## config.mk

```make
export PLATFORM = ihp-sg13g2
export DESIGN_NAME = alu_arbiter_flat
export DESIGN_NICKNAME = d
export VERILOG_FILES = /design/src/rtl/alu_arbiter_if.sv /design/src/rtl/alu_arbiter.sv /design/src/flat_wrapper.sv
export SDC_FILE = /design/constraint.sdc
export NUM_CORES = 1
export LEC_CHECK = 0
export ABC_CLOCK_PERIOD_IN_PS = 2400
export BUFFER_PORTS_ARGS = -buffer_cell sg13g2_buf_2
export CAP_MARGIN = 20
export CORE_MARGIN = 25
export CORE_UTILIZATION = 54
export CTS_CLUSTER_DIAMETER = 150
export CTS_CLUSTER_SIZE = 7
export DETAILED_ROUTE_END_ITERATION = 8
export PLACE_DENSITY_LB_ADDON = 0.08
export SYNTH_ARGS = -nofsm -noshare
export SYNTH_HDL_FRONTEND = slang
export SYNTH_SLANG_ARGS = --single-unit
```

## constraint.sdc

```tcl
create_clock -name clk -period 2.4 [get_ports clk]
set_clock_uncertainty 0.15 [all_clocks]
set_input_delay 0.36 -clock clk [delete_from_list [all_inputs] [get_ports clk]]
set_output_delay 0.36 -clock clk [all_outputs]
set_load 0.02 [all_outputs]
```

## src/rtl/alu_arbiter_if.sv

```systemverilog
// rtl/alu_arbiter_if.sv - requester-side request/response bundle for alu_arbiter
//
// Purpose: carries both requesters' request and response handshakes as one bundle.
// Signals (packing: requester i in slice i):
//   req_valid  [1:0]        request valid per requester
//   req_ready  [1:0]        request accepted (one-hot or zero)
//   req_a/b    [2*WIDTH-1:0] operands
//   req_f      [2*OPW-1:0]  opcodes
//   rsp_valid  [1:0]        result valid per requester (one-hot or zero)
//   rsp_ready  [1:0]        requester takes result
//   rsp_r      [WIDTH-1:0]  shared result bus
// Modports: master = requester side, slave = arbiter side.
interface alu_arbiter_if #(
    parameter int WIDTH = 32,
    parameter int OPW   = 3
);
    logic [1:0]         req_valid;
    logic [1:0]         req_ready;
    logic [2*WIDTH-1:0] req_a;
    logic [2*WIDTH-1:0] req_b;
    logic [2*OPW-1:0]   req_f;
    logic [1:0]         rsp_valid;
    logic [1:0]         rsp_ready;
    logic [WIDTH-1:0]   rsp_r;

    modport master (
        output req_valid, req_a, req_b, req_f, rsp_ready,
        input  req_ready, rsp_valid, rsp_r
    );

    modport slave (
        input  req_valid, req_a, req_b, req_f, rsp_ready,
        output req_ready, rsp_valid, rsp_r
    );
endinterface

```

## src/rtl/alu_arbiter.sv

```systemverilog
// rtl/alu_arbiter.sv - round-robin sharing of one combinational ALU between two requesters
//
// Purpose: grants one of two requesters, registers its operands onto the ALU inputs,
// holds them for EXEC_CYCLES cycles, captures the ALU result and returns it to the
// granted requester with a valid/ready handshake.
// Optional feature macro: ALU_ARB_ZERO_FLAG_EN adds output rsp_zero (result == 0).
// Ports:
//   clk        in   clock, all state on rising edge
//   rst        in   synchronous active-high reset
//   bus        slave modport of alu_arbiter_if (request/response handshakes)
//   alu_a/b/f  out  registered operands/opcode to the ALU
//   alu_r      in   ALU result
//   busy       out  high while an operation is in EXEC or RESP
//   rsp_zero   out  (ALU_ARB_ZERO_FLAG_EN only) captured result was zero
module alu_arbiter #(
    parameter int WIDTH       = 32,
    parameter int OPW         = 3,
    parameter int EXEC_CYCLES = 1
) (
    input  logic             clk,
    input  logic             rst,
    alu_arbiter_if.slave     bus,
    output logic [WIDTH-1:0] alu_a,
    output logic [WIDTH-1:0] alu_b,
    output logic [OPW-1:0]   alu_f,
    input  logic [WIDTH-1:0] alu_r,
    output logic             busy
`ifdef ALU_ARB_ZERO_FLAG_EN
    ,
    output logic             rsp_zero
`endif
);

    typedef enum logic [1:0] {
        IDLE = 2'd0,
        EXEC = 2'd1,
        RESP = 2'd2
    } state_t;

    localparam logic [3:0] CNT_INIT = 4'(EXEC_CYCLES - 1);

    state_t           state;
    logic             rr_ptr;
    logic             owner;
    logic [3:0]       cnt;
    logic             grant;
    logic             accept;
    logic [1:0]       rsp_valid_q;
    logic [WIDTH-1:0] rsp_r_q;

    // A lone requester wins outright; rr_ptr only breaks ties.
    always_comb begin
        grant = rr_ptr;
        if (bus.req_valid == 2'b01) begin
            grant = 1'b0;
        end else if (bus.req_valid == 2'b10) begin
            grant = 1'b1;
        end
    end

    assign accept        = (state == IDLE) && (bus.req_valid != 2'b00);
    assign bus.req_ready = accept ? (grant ? 2'b10 : 2'b01) : 2'b00;
    assign bus.rsp_valid = rsp_valid_q;
    assign bus.rsp_r     = rsp_r_q;

    always_ff @(posedge clk) begin
        if (rst) begin
            state       <= IDLE;
            rr_ptr      <= 1'b0;
            owner       <= 1'b0;
            cnt         <= 4'd0;
            alu_a       <= '0;
            alu_b       <= '0;
            alu_f       <= '0;
            rsp_r_q     <= '0;
            rsp_valid_q <= 2'b00;
            busy        <= 1'b0;
`ifdef ALU_ARB_ZERO_FLAG_EN
            rsp_zero    <= 1'b0;
`endif
        end else begin
            case (state)
                IDLE: begin
                    if (accept) begin
                        alu_a <= grant ? bus.req_a[2*WIDTH-1:WIDTH] : bus.req_a[WIDTH-1:0];
                        alu_b <= grant ? bus.req_b[2*WIDTH-1:WIDTH] : bus.req_b[WIDTH-1:0];
                        alu_f <= grant ? bus.req_f[2*OPW-1:OPW]     : bus.req_f[OPW-1:0];
                        owner <= grant;
                        cnt   <= CNT_INIT;
                        busy  <= 1'b1;
                        state <= EXEC;
                    end
                end
                EXEC: begin
                    // Operands stay put; R is sampled only after EXEC_CYCLES cycles of settling.
                    if (cnt == 4'd0) begin
                        rsp_r_q     <= alu_r;
                        rsp_valid_q <= owner ? 2'b10 : 2'b01;
`ifdef ALU_ARB_ZERO_FLAG_EN
                        rsp_zero    <= (alu_r == '0);
`endif
                        state       <= RESP;
                    end else begin
                        cnt <= cnt - 4'd1;
                    end
                end
                RESP: begin
                    // Only the owner's rsp_ready completes the response.
                    if (bus.rsp_ready[owner]) begin
                        rsp_valid_q <= 2'b00;
                        busy        <= 1'b0;
                        rr_ptr      <= ~owner;
                        state       <= IDLE;
                    end
                end
                default: begin
                    state <= IDLE;
                end
            endcase
        end
    end

endmodule

```

## src/flat_wrapper.sv

```systemverilog
// flat-port wrapper written by rule: the top's interface ports become plain ports
module alu_arbiter_flat 
#(
    parameter int WIDTH       = 32,
    parameter int OPW         = 3,
    parameter int EXEC_CYCLES = 1
)
  (clk, rst, alu_a, alu_b, alu_f, alu_r, busy, bus_req_valid, bus_req_a, bus_req_b, bus_req_f, bus_rsp_ready, bus_req_ready, bus_rsp_valid, bus_rsp_r);
  alu_arbiter_if #(.WIDTH(WIDTH), .OPW(OPW)) bus_i ();
  input  logic clk;
  input  logic rst;
  output logic [WIDTH-1:0] alu_a;
  output logic [WIDTH-1:0] alu_b;
  output logic [OPW-1:0] alu_f;
  input  logic [WIDTH-1:0] alu_r;
  output logic busy;
  input wire logic [$bits(bus_i.req_valid)-1:0] bus_req_valid;
  input wire logic [$bits(bus_i.req_a)-1:0] bus_req_a;
  input wire logic [$bits(bus_i.req_b)-1:0] bus_req_b;
  input wire logic [$bits(bus_i.req_f)-1:0] bus_req_f;
  input wire logic [$bits(bus_i.rsp_ready)-1:0] bus_rsp_ready;
  output wire logic [$bits(bus_i.req_ready)-1:0] bus_req_ready;
  output wire logic [$bits(bus_i.rsp_valid)-1:0] bus_rsp_valid;
  output wire logic [$bits(bus_i.rsp_r)-1:0] bus_rsp_r;
  assign bus_i.req_valid = bus_req_valid;
  assign bus_i.req_a = bus_req_a;
  assign bus_i.req_b = bus_req_b;
  assign bus_i.req_f = bus_req_f;
  assign bus_i.rsp_ready = bus_rsp_ready;
  assign bus_req_ready = bus_i.req_ready;
  assign bus_rsp_valid = bus_i.rsp_valid;
  assign bus_rsp_r = bus_i.rsp_r;
  alu_arbiter #(.WIDTH(WIDTH), .OPW(OPW), .EXEC_CYCLES(EXEC_CYCLES)) u_core (.clk(clk), .rst(rst), .bus(bus_i), .alu_a(alu_a), .alu_b(alu_b), .alu_f(alu_f), .alu_r(alu_r), .busy(busy));
endmodule
```

**Word-level counts from Yosys, hierarchy flattened**

Index checks and enable logic that the tools add are counted.
W data, S select, Z words.

- Flip-flop bits (word level): 110
- Input bits: 172
- Output and inout bits: 104
- Word-level logic and storage cells: 57

- Add/subtract/negate cells: 1
- Order comparisons: 1
- Equality and inequality tests: 8
- Muxes and demuxes: 22
- Bitwise operators: 1
- Reduce and logical (&&, ||, !) cells: 14

Operators with widths:

| cell | number |
|---|---|
| $mux W32 | 2 |
| $mux W2 | 7 |
| $reduce_and A3 Y1 | 4 |
| $mux W4 | 2 |
| $pmux W4 S2 | 1 |
| $reduce_bool A2 Y1 | 4 |
| $mux W1 | 6 |
| $ne A2 B1 Y1 const B | 3 |
| $pmux W2 S3 | 1 |
| $reduce_and A2 Y1 | 3 |
| $eq A2 B1 Y1 const B | 2 |
| $eq A2 B2 Y1 const B | 2 |
| $logic_not A4 Y1 | 1 |
| $pmux W2 S2 | 1 |
| $sub A4 B1 Y4 const B | 1 |
| $mux W3 | 1 |
| $logic_not A2 Y1 | 1 |
| $lt A1 B2 Y1 const B | 1 |
| $ne A2 B2 Y1 const B | 1 |
| $pmux W1 S2 | 1 |
| $logic_and A1 B1 Y1 | 1 |
| $not A1 Y1 | 1 |

**Logic depth before layout (Yosys ltp)**

Gate-level depths: netlist (run 1).

- Depth in word-level cells: 5
- Depth in mapped cells: 7
- Depth with buffers taken out: 4

**Worst setup path before layout (run 1)**

OpenSTA, ideal clock, no wires.

- Path type: input to output
- From: in bus_req_valid[1]
- To: out bus_req_ready[1]
- Arrival: 0.958 ns
- Data required time: 1.890 ns
- Slack: 0.932 ns
- Cell stages on the path: 7
- Path buffers: 3
- Cell sequence: nor2b_1 -> a21o_1 -> buf_4 -> buf_8 -> buf_8 -> nand2_1 -> inv_1

- Word-level cells in the longest chain between the ends: 5
- Elaborated cells between the ends (all ways): 8
- Classes of those cells: eq/ne (2); mux (4); reduce/logical (2)

RTL lines:

| what | RTL line | source |
|---|---|---|
| start: declaration | flat_wrapper.sv:17 | `input wire logic [$bits(bus_i.req_valid)-1:0] bus_req_valid;` |
| $eq A2 B2 Y1 | alu_arbiter.sv:56 | `end else if (bus.req_valid == 2'b10) begin` |
| $mux W1 | alu_arbiter.sv:56 |  |
| $mux W1 | alu_arbiter.sv:54 | `if (bus.req_valid == 2'b01) begin` |
| $mux W2 | alu_arbiter.sv:62 | `assign bus.req_ready = accept ? (grant ? 2'b10 : 2'b01) : 2'b00;` |
| $mux W2 * | alu_arbiter.sv:62 |  |
| end: declaration | flat_wrapper.sv:22 | `output wire logic [$bits(bus_i.req_ready)-1:0] bus_req_ready;` |

Mark *: on every way between the ends. The rest lies on a longest branch, timed or not.

**Worst setup path after layout (run 1)**

- From: reg u_core.state[0]
- To: out bus_req_ready[1]

- Word-level cells in the longest chain between the ends: 3

RTL lines:

| what | RTL line | source |
|---|---|---|
| start: declaration | alu_arbiter.sv:42 | `state_t state;` |
| start signal: assignment | alu_arbiter.sv:68 | `state <= IDLE;` |
| start signal: assignment | alu_arbiter.sv:91 | `state <= EXEC;` |
| start signal: assignment | alu_arbiter.sv:102 | `state <= RESP;` |
| $logic_not A2 Y1 | alu_arbiter.sv:61 | `assign accept = (state == IDLE) && (bus.req_valid != 2'b00);` |
| $logic_and A1 B1 Y1 | alu_arbiter.sv:61 |  |
| $mux W2 | alu_arbiter.sv:62 |  |

Every way passes these cells.

==> results list, run 1 <==
- Result of the run: finished, violations left
* Failing checks: fanout limit
- Pwr Total: 5.465 mW
- The tool flagged a number of max-cap violations equal to 0.
- Wire length after detailed routing: 28.74 mm
* Buffer count from post-CTS setup fixing: 0
- After synthesis, the netlist uses 31 different library cells.
* Sequential area share after synthesis: 0.4948
* Max clock buf depth: 2
- The worst setup path is captured at an output pin.
* Data arrival at the endpoint of the critical path: 1.22 ns
- Final cycle utilization of the critical path: 0.7202
- Clock tree from TritonCTS: built
* Relative max-transition margin: 0.8789
- Post-Syn Area per Cell: 18.43 um2
- Hold Crit Class: primary input to flop
- Vias: 5,552
- In this run the core area contains 37 standard-cell rows.
- Count of hold-fix buffers inserted at cts: 0
- The worst path meets setup with 0.6716 ns of slack.
- Mapped Cells: 591
* Setup repair after global routing missed its margin: no
- In this run the power density over the cells is 376.1 nW/um2.
- Fill cells in the final layout number 909.
- The initial utilization of the core area, before any placement, comes to 0.5518.
- Root buffer cell: buf_8
- The number of global-route vias before repair was 5,883.
- Post-Route Setup TNS: 0 ns
- Once detailed placement completed, the half-perimeter wirelength came to 24.43 mm.
- Post-CTS repair changed the size of 0 cells.
- Routed length per placed instance: 28.32 um
- Of all nets on the critical path, the largest fanout is 6.
- Summed over all layers, the global routing overflow is 0.
- Wire length of the first global-routing pass: 41.75 mm
- Later-pin clock latency in the skew report: 0.29 ns
* Count of port buffers added during placement: 275
- In the routed layout, each cell is associated on average with a via count of 5.470.
- At the end of routability-driven placement, the weighted congestion stood at 0.6038.
- Of the cells placed in the final design, the portion with a size suffix greater than 1 is 0.4177.
* TritonCTS sink count: 110
- Across all hold checks on the routed design, the worst slack comes to 0.08113 ns.
* Iteration-0 DRC Markers: 291
- Level count of the clock H-tree: 4
* Number of well taps: 0
* Number of antenna diodes: 0
- Maximum number of pins on one net before global-route repair: 17
- Transition time of the tightest slew-check pin: 0.3038 ns
- Register-to-register setup slack: 0.83 ns
- Final-report setup violation count: 0
- STA classifies the critical path startpoint as a flop.
- OpenSTA, run right after detailed placement, puts the worst setup slack at 0.5083 ns.
- Residual antenna-violating net count after detailed routing: 0
- Summed over all cells, the static leakage comes to 420.6 nW.
* Gr usage total: 0.1022
- The max-slew violation total from the final report was 0.
* Width of the die: 192.0 um
- Post-detailed-route DRC marker count: 0
* Required time of the critical path: 1.89 ns
- Top flip-flop cell by instance count after synthesis: dfrbpq_1
- Synth warn: 1
- The worst-case IR drop observed on VDD is 6.022 mV.
* Most common library cell in the layout ignoring fill and taps: buf_2
- Derived from the worst setup path, the maximum achievable clock frequency is 578.6 MHz.
- The initial antenna violation count came to 0.
- Once layout is complete, the utilization of the core stands at 0.7363.
* Length of the first detailed-routing pass in iterations: 4
* Clock edge transition at the registers on the reported setup and hold paths: 0.03 ns
- Clock buffer count from CTS: 17
- Area added between synthesis and finish: 33.44%
- The region available for standard cell placement spans 19,740 um2.
- Number of nets in the layout: 1,187
- From bottom edge to top edge, the die measures 192.0 um.
- Top library cells by usage in the layout, fill and taps aside: 284 x buf_2, 117 x nor3_1, 110 x dfrbpq_1, 110 x tiehi, 72 x buf_1
- The max-fanout violation count is 1.
- Min Clock Period, post-route: 1.728 ns
- Boundary pin count: 276
- After synthesis the cells add up to 10,890 um2.
- Number of synthesized register bits: 110
- The hold violation count in the final report was 0.
- CP Class: flop to output pin
* Die Outline Area: 36,870 um2
-- final cells by class --
class	instances	area (um2)	share of cell area
multi-input cells	417	4469	0.3075
clock inverters	2	10.89	0.0007492
inverters	3	16.33	0.001124
clock buffers	17	749.3	0.05157
tie cells	110	798.3	0.05494
flip-flops and latches	110	5389	0.3708
repair buffers	356	3099	0.2133
-- worst max-delay path, stage by stage, from the launching register on --
cell and delay (ns):
dfrbpq_1 0.21, or2_2 0.16, nor2_1 0.25, nand2_1 0.14
inv_1 0.06, buf_2 0.11
-- through the flow --
step,std cells,area (um2)
after floorplan,700,11680
after global placement,996,13770
after detailed placement,996,13770
after CTS,1015,14530
after global routing,1015,14530
final,1015,14530
-- sequential cells by signal, summed over array words and instances, names as in the netlist --
register and flops:
u_core.owner 1, u_core.state 2, u_core.alu_a 32, u_core.cnt 4, u_core.bus.rsp_r 32, u_core.rr_ptr 1, u_core.busy 1, u_core.bus.rsp_valid 2
u_core.alu_b 32, u_core.alu_f 3
-- cells in the mapped netlist (5+ instances only) --
library cell  instances  area share
nor4_1               39       0.039
nor2_1               71       0.047
buf_4                12       0.016
nand2_1              30       0.020
buf_1                12      0.0080
buf_8                19       0.041
nand2_2              39       0.039
a21oi_2              31       0.041
dfrbpq_1            110        0.49
buf_2                13       0.011
a21oi_1              13       0.011
nor3_1              117       0.097
nor3_2               20       0.030
nor4_2               30       0.060
or2_1                 5      0.0042
-- cells by family (layout without fill, tap and decap cells) --
family / after synthesis / count (layout) / share of synthesized area
buf+inv: 63 / 378 / 0.09414
other cells: 1 / 110 / 0.0006664
compound gates: 48 / 48 / 0.05598
mux: 1 / 1 / 0.001666
simple gates: 368 / 368 / 0.3527
flops: 110 / 110 / 0.4948
-- final timing paths --
| check | startpoint | endpoint | cells past startpoint |
|---|---|---|---|
| setup / recovery | u_core.state[0] | bus_req_ready[1] | 5 |
| hold / removal | alu_r[11] | u_core.bus.rsp_r[11] | 3 |
| setup reg to reg | u_core.rr_ptr | u_core.alu_a[1] | 6 |
| hold reg to reg | u_core.bus.rsp_r[17] | u_core.bus.rsp_r[17] | 2 |
-- layer usage --
layer / GRT usage / wire length [um] / vias up
Metal4: 0.001220 / 612 / 0
Metal2: 0.2562 / 15320 / 2546
Metal3: 0.1620 / 12810 / 107
Metal1: - / - / 2899
Metal5: 0 / 0 / -
-- power breakdown --
| part | internal [mW] | switching, mW |
|---|---|---|
| Combinational | 0.410 | 0.677 |
| Sequential | 2.78 | 0.0840 |
| Clock | 1.00 | 0.509 |
| Total | 4.19 | 1.27 |
Power figures use the tool's default switching activity.
==> run 2: changes to the inputs <==
- ABC_CLOCK_PERIOD_IN_PS: 2400 -> 1500
- CORE_UTILIZATION: 54 -> 45
- clock period: 2.4 -> 1.5 ns (I/O delays scaled with it)
==> results list, run 2 (synthesis results as in run 1) <==
* HPWL after detailed placement: 25.27 mm (was 24.43 mm)
- The commonest non-fill, non-tap cell in the layout was buf_2 (unchanged).
- Reg-to-Reg Start: u_core.state[0] (was u_core.rr_ptr)
- Hold endpoint: u_core.alu_b[22] (was u_core.bus.rsp_r[11])
- Transition time of the tightest slew-check pin: 0.2414 ns (was 0.3038 ns)
* Width of the die: 205.6 um (was 192.0 um)
- Area added between synthesis and finish: 43.65% (was 33.44%)
- Maximum single-stage delay on the critical path: 0.20 ns (was 0.25 ns)
* Clock edge transition at the registers on the reported setup and hold paths: 0.03 ns (about the same)
* Top library cells by usage in the layout, fill and taps aside: 296 x buf_2, 117 x nor3_1, 110 x tiehi (was 284 x buf_2, 117 x nor3_1, 110 x dfrbpq_1, 110 x tiehi, 72 x buf_1)
- Iteration-0 DRC Markers: 332 (was 291)
- Hold-critical path depth: 2 (was 3)
- The number of buffers and inverters on the critical path was 3 (was 2).
- The overall power after layout came to 8.989 mW (was 5.465 mW).
* Boundary pin count: 276 (unchanged)
- Number of antenna diodes: 0 (unchanged)
- The power density normalized to cell area is 574.6 nW/um2 (was 376.1 nW/um2).
- Max clock buf depth: 2 (unchanged)
* Sort of element at the start of the critical path: flop (unchanged)
- The class of the most critical hold timing path is primary input to flop (unchanged).
- The latest clock arrival within the worst-skew pair came to 0.30 ns (was 0.29 ns).
- Result of the run: finished, violations left (unchanged)
* Die span in y: 205.6 um (was 192.0 um)
* Root buffer cell: buf_8 (unchanged)
- The remaining global-route overflow is 0 (unchanged).
* Type of element capturing the critical path: output pin (unchanged)
* Filler-free cell count of the finished design: 1,081 (was 1,015)
- Weighted congestion reported at the end of routability-driven placement: 0.6149 (was 0.6038)
* Count of cells along the worst register-to-register path: 7 (was 6)
* Initial standard-cell utilization of the core: 0.4646 (was 0.5518)
- Worst slack after detailed placement: -0.01027 ns (was 0.5083 ns)
- The category of cells accounting for the largest share of critical-path delay was simple AND/OR/NAND/NOR gates (unchanged).
* Min Clock Period, post-route: 1.412 ns
- Count of port buffers added during placement: 275 (unchanged)
* Maximum number of pins on one net before global-route repair: 17 (unchanged)
* Post-detailed-route DRC marker count: 0 (unchanged)
* Most common cell on crit path: buf_8
- The die outline area came to 42,260 um2 (was 36,870 um2).
- Residual antenna-violating net count after detailed routing: 0 (unchanged)
- The share of post-route cells with drive strength above 1 came to 0.4237 (was 0.4177).
- The setup slack of the critical path after layout came to 0.08751 ns (was 0.6716 ns).
- The number of endpoints failing setup at the final stage is 0 (unchanged).
- Metal2 capacity usage during global routing: 0.2351 (was 0.2562)
* Static leakage power: 600.4 nW (was 420.6 nW)
- The maximum level of the CTS H-tree came to 4 (unchanged).
* Placement Rows: 40 (was 37)
* Length of the first detailed-routing pass in iterations: 4 (unchanged)
- The critical hold path startpoint is rst (was alu_r[11]).
- Number of max-fanout violations in the final report: 1 (unchanged)
* Final hold violation count: 0 (unchanged)
* Worst Path Max Fanout: 6 (unchanged)
- The maximum vdd ir drop was 21.80 mV (was 6.022 mV).
- The data required time of the worst path is 1.12 ns (was 1.89 ns).
* Clock buffer count from CTS: 17 (unchanged)
- TritonCTS sink count: 110 (unchanged)
- RR Endpoint: u_core.alu_b[9] (was u_core.alu_a[1])
* DR vias/cell: 5.302 (was 5.470)
* Final Slew Violations: 0 (unchanged)
* Vias: 5,732 (was 5,552)
- Relative max-transition margin: 0.9037 (was 0.8789)
* Number of well taps: 0 (unchanged)
- Register-to-register setup slack: 0.15 ns (was 0.83 ns)
- The total of max-cap violations was 0 (unchanged).
* Routed length per placed instance: 28.39 um (was 28.32 um)
- The busiest metal layer after global routing is Metal2 (unchanged).
- The initial antenna violation count was 0 (unchanged).
- Core occupancy in the finished layout: 0.6673 (was 0.7363)
* DP Cell Count: 1,022 (was 996)
- Max Fclk: 708.0 MHz
- Dividing the final minimum period by the clock period gives 0.9417.
- The arrival time at the worst endpoint is 1.04 ns (was 1.22 ns).
* Core area: 23,440 um2 (was 19,740 um2)
* Wire length after detailed routing: 30.69 mm (was 28.74 mm)
* Sequence of cells on the critical path: or2_2 > nor2_2 > buf_8 > nand2_2 > inv_2 > buf_8 (was or2_2 > nor2_1 > nand2_1 > inv_1 > buf_2)
- Gr usage total: 0.09486 (was 0.1022)
- Failing checks: fanout limit (unchanged).
* Wire length of the first global-routing pass: 44.63 mm (was 41.75 mm)
- The global routing usage on Metal4 was 0.001670 (was 0.001220).
- Number of nets in the layout: 1,253 (was 1,187)
* Clock tree from TritonCTS: built (unchanged)
- The number of global-route vias before repair is 6,063 (was 5,883).
* Max stage delay cell, worst path: dfrbpq_2 (was nor2_1)
- GR Layer Usage Metal3: 0.1516 (was 0.1620)
- Setup repair after global routing missed its margin: no (unchanged)
- Fill cell count: 1,158 (was 909)
- The tightest hold margin is 0.01464 ns (was 0.08113 ns).
* CP Class: flop to output pin (unchanged)
-- run 2: per-stage QoR --
step	instance area, um2	setup TNS [ns]
final	15640	0
after floorplan	11680	0
after global routing	15640	0
after CTS	15620	0
after detailed placement	14210	-0.01027
after global placement	14210	0
-- run 2: layout make-up --
| class | instances | area (um2) | share of cell area |
|---|---|---|---|
| timing repair buffer | 422 | 4199 | 0.2684 |
| multi-input combinational | 417 | 4476 | 0.2861 |
| clock buffer | 17 | 749.3 | 0.04790 |
| tie | 110 | 798.3 | 0.05103 |
| inverter | 3 | 18.14 | 0.001160 |
| clock inverter | 2 | 10.89 | 0.0006959 |
| sequential | 110 | 5392 | 0.3447 |
-- run 2: worst reg2reg max path, stage delays in order (launching register included) --
cell and delay [ns]:
dfrbpq_2 0.20, or2_2 0.15, nor2_2 0.08, buf_1 0.08
buf_1 0.15, buf_1 0.20, nor2_1 0.08, nor4_1 0.11
-- run 2: metal layers --
metal / wire length, um / share of wire / up-vias
Metal2: 16360 / 0.53 / 2567
Metal5: 24 / 0.00078 / -
Metal1: - / - / 3031
Metal4: 681 / 0.022 / 2
Metal3: 13630 / 0.44 / 132
-- run 2: how the worst max path moves through the flow --
stage	slack, ns	endpoint	cells past startpoint	startpoint
floorplan	0.30	bus_req_ready[1]	7	bus_req_valid[1]
global placement	0.09	u_core.alu_b[4]	7	bus_req_valid[1]
detailed placement	-0.01	u_core.alu_b[6]	7	bus_req_valid[1]
CTS	0.02	bus_req_ready[1]	6	u_core.state[1]
global route	0.002	bus_req_ready[1]	6	u_core.state[1]
finish	0.09	bus_req_ready[1]	6	u_core.state[0]
-- run 2: power by group --
group | internal (mW) | switching (mW)
clock network | 1.60 | 0.819
logic | 0.850 | 1.12
registers | 4.46 | 0.141
-- run 2: timing repair --
item / 4_1_cts / 5_1_grt
endpoints found under the setup margin: 1 / 1
pin swaps: 0 / 1
endpoints found under the hold margin: 38 / 1
resized for setup: 5 / 1
hold buffers: 38 / 1
setup buffers: 0 / 1
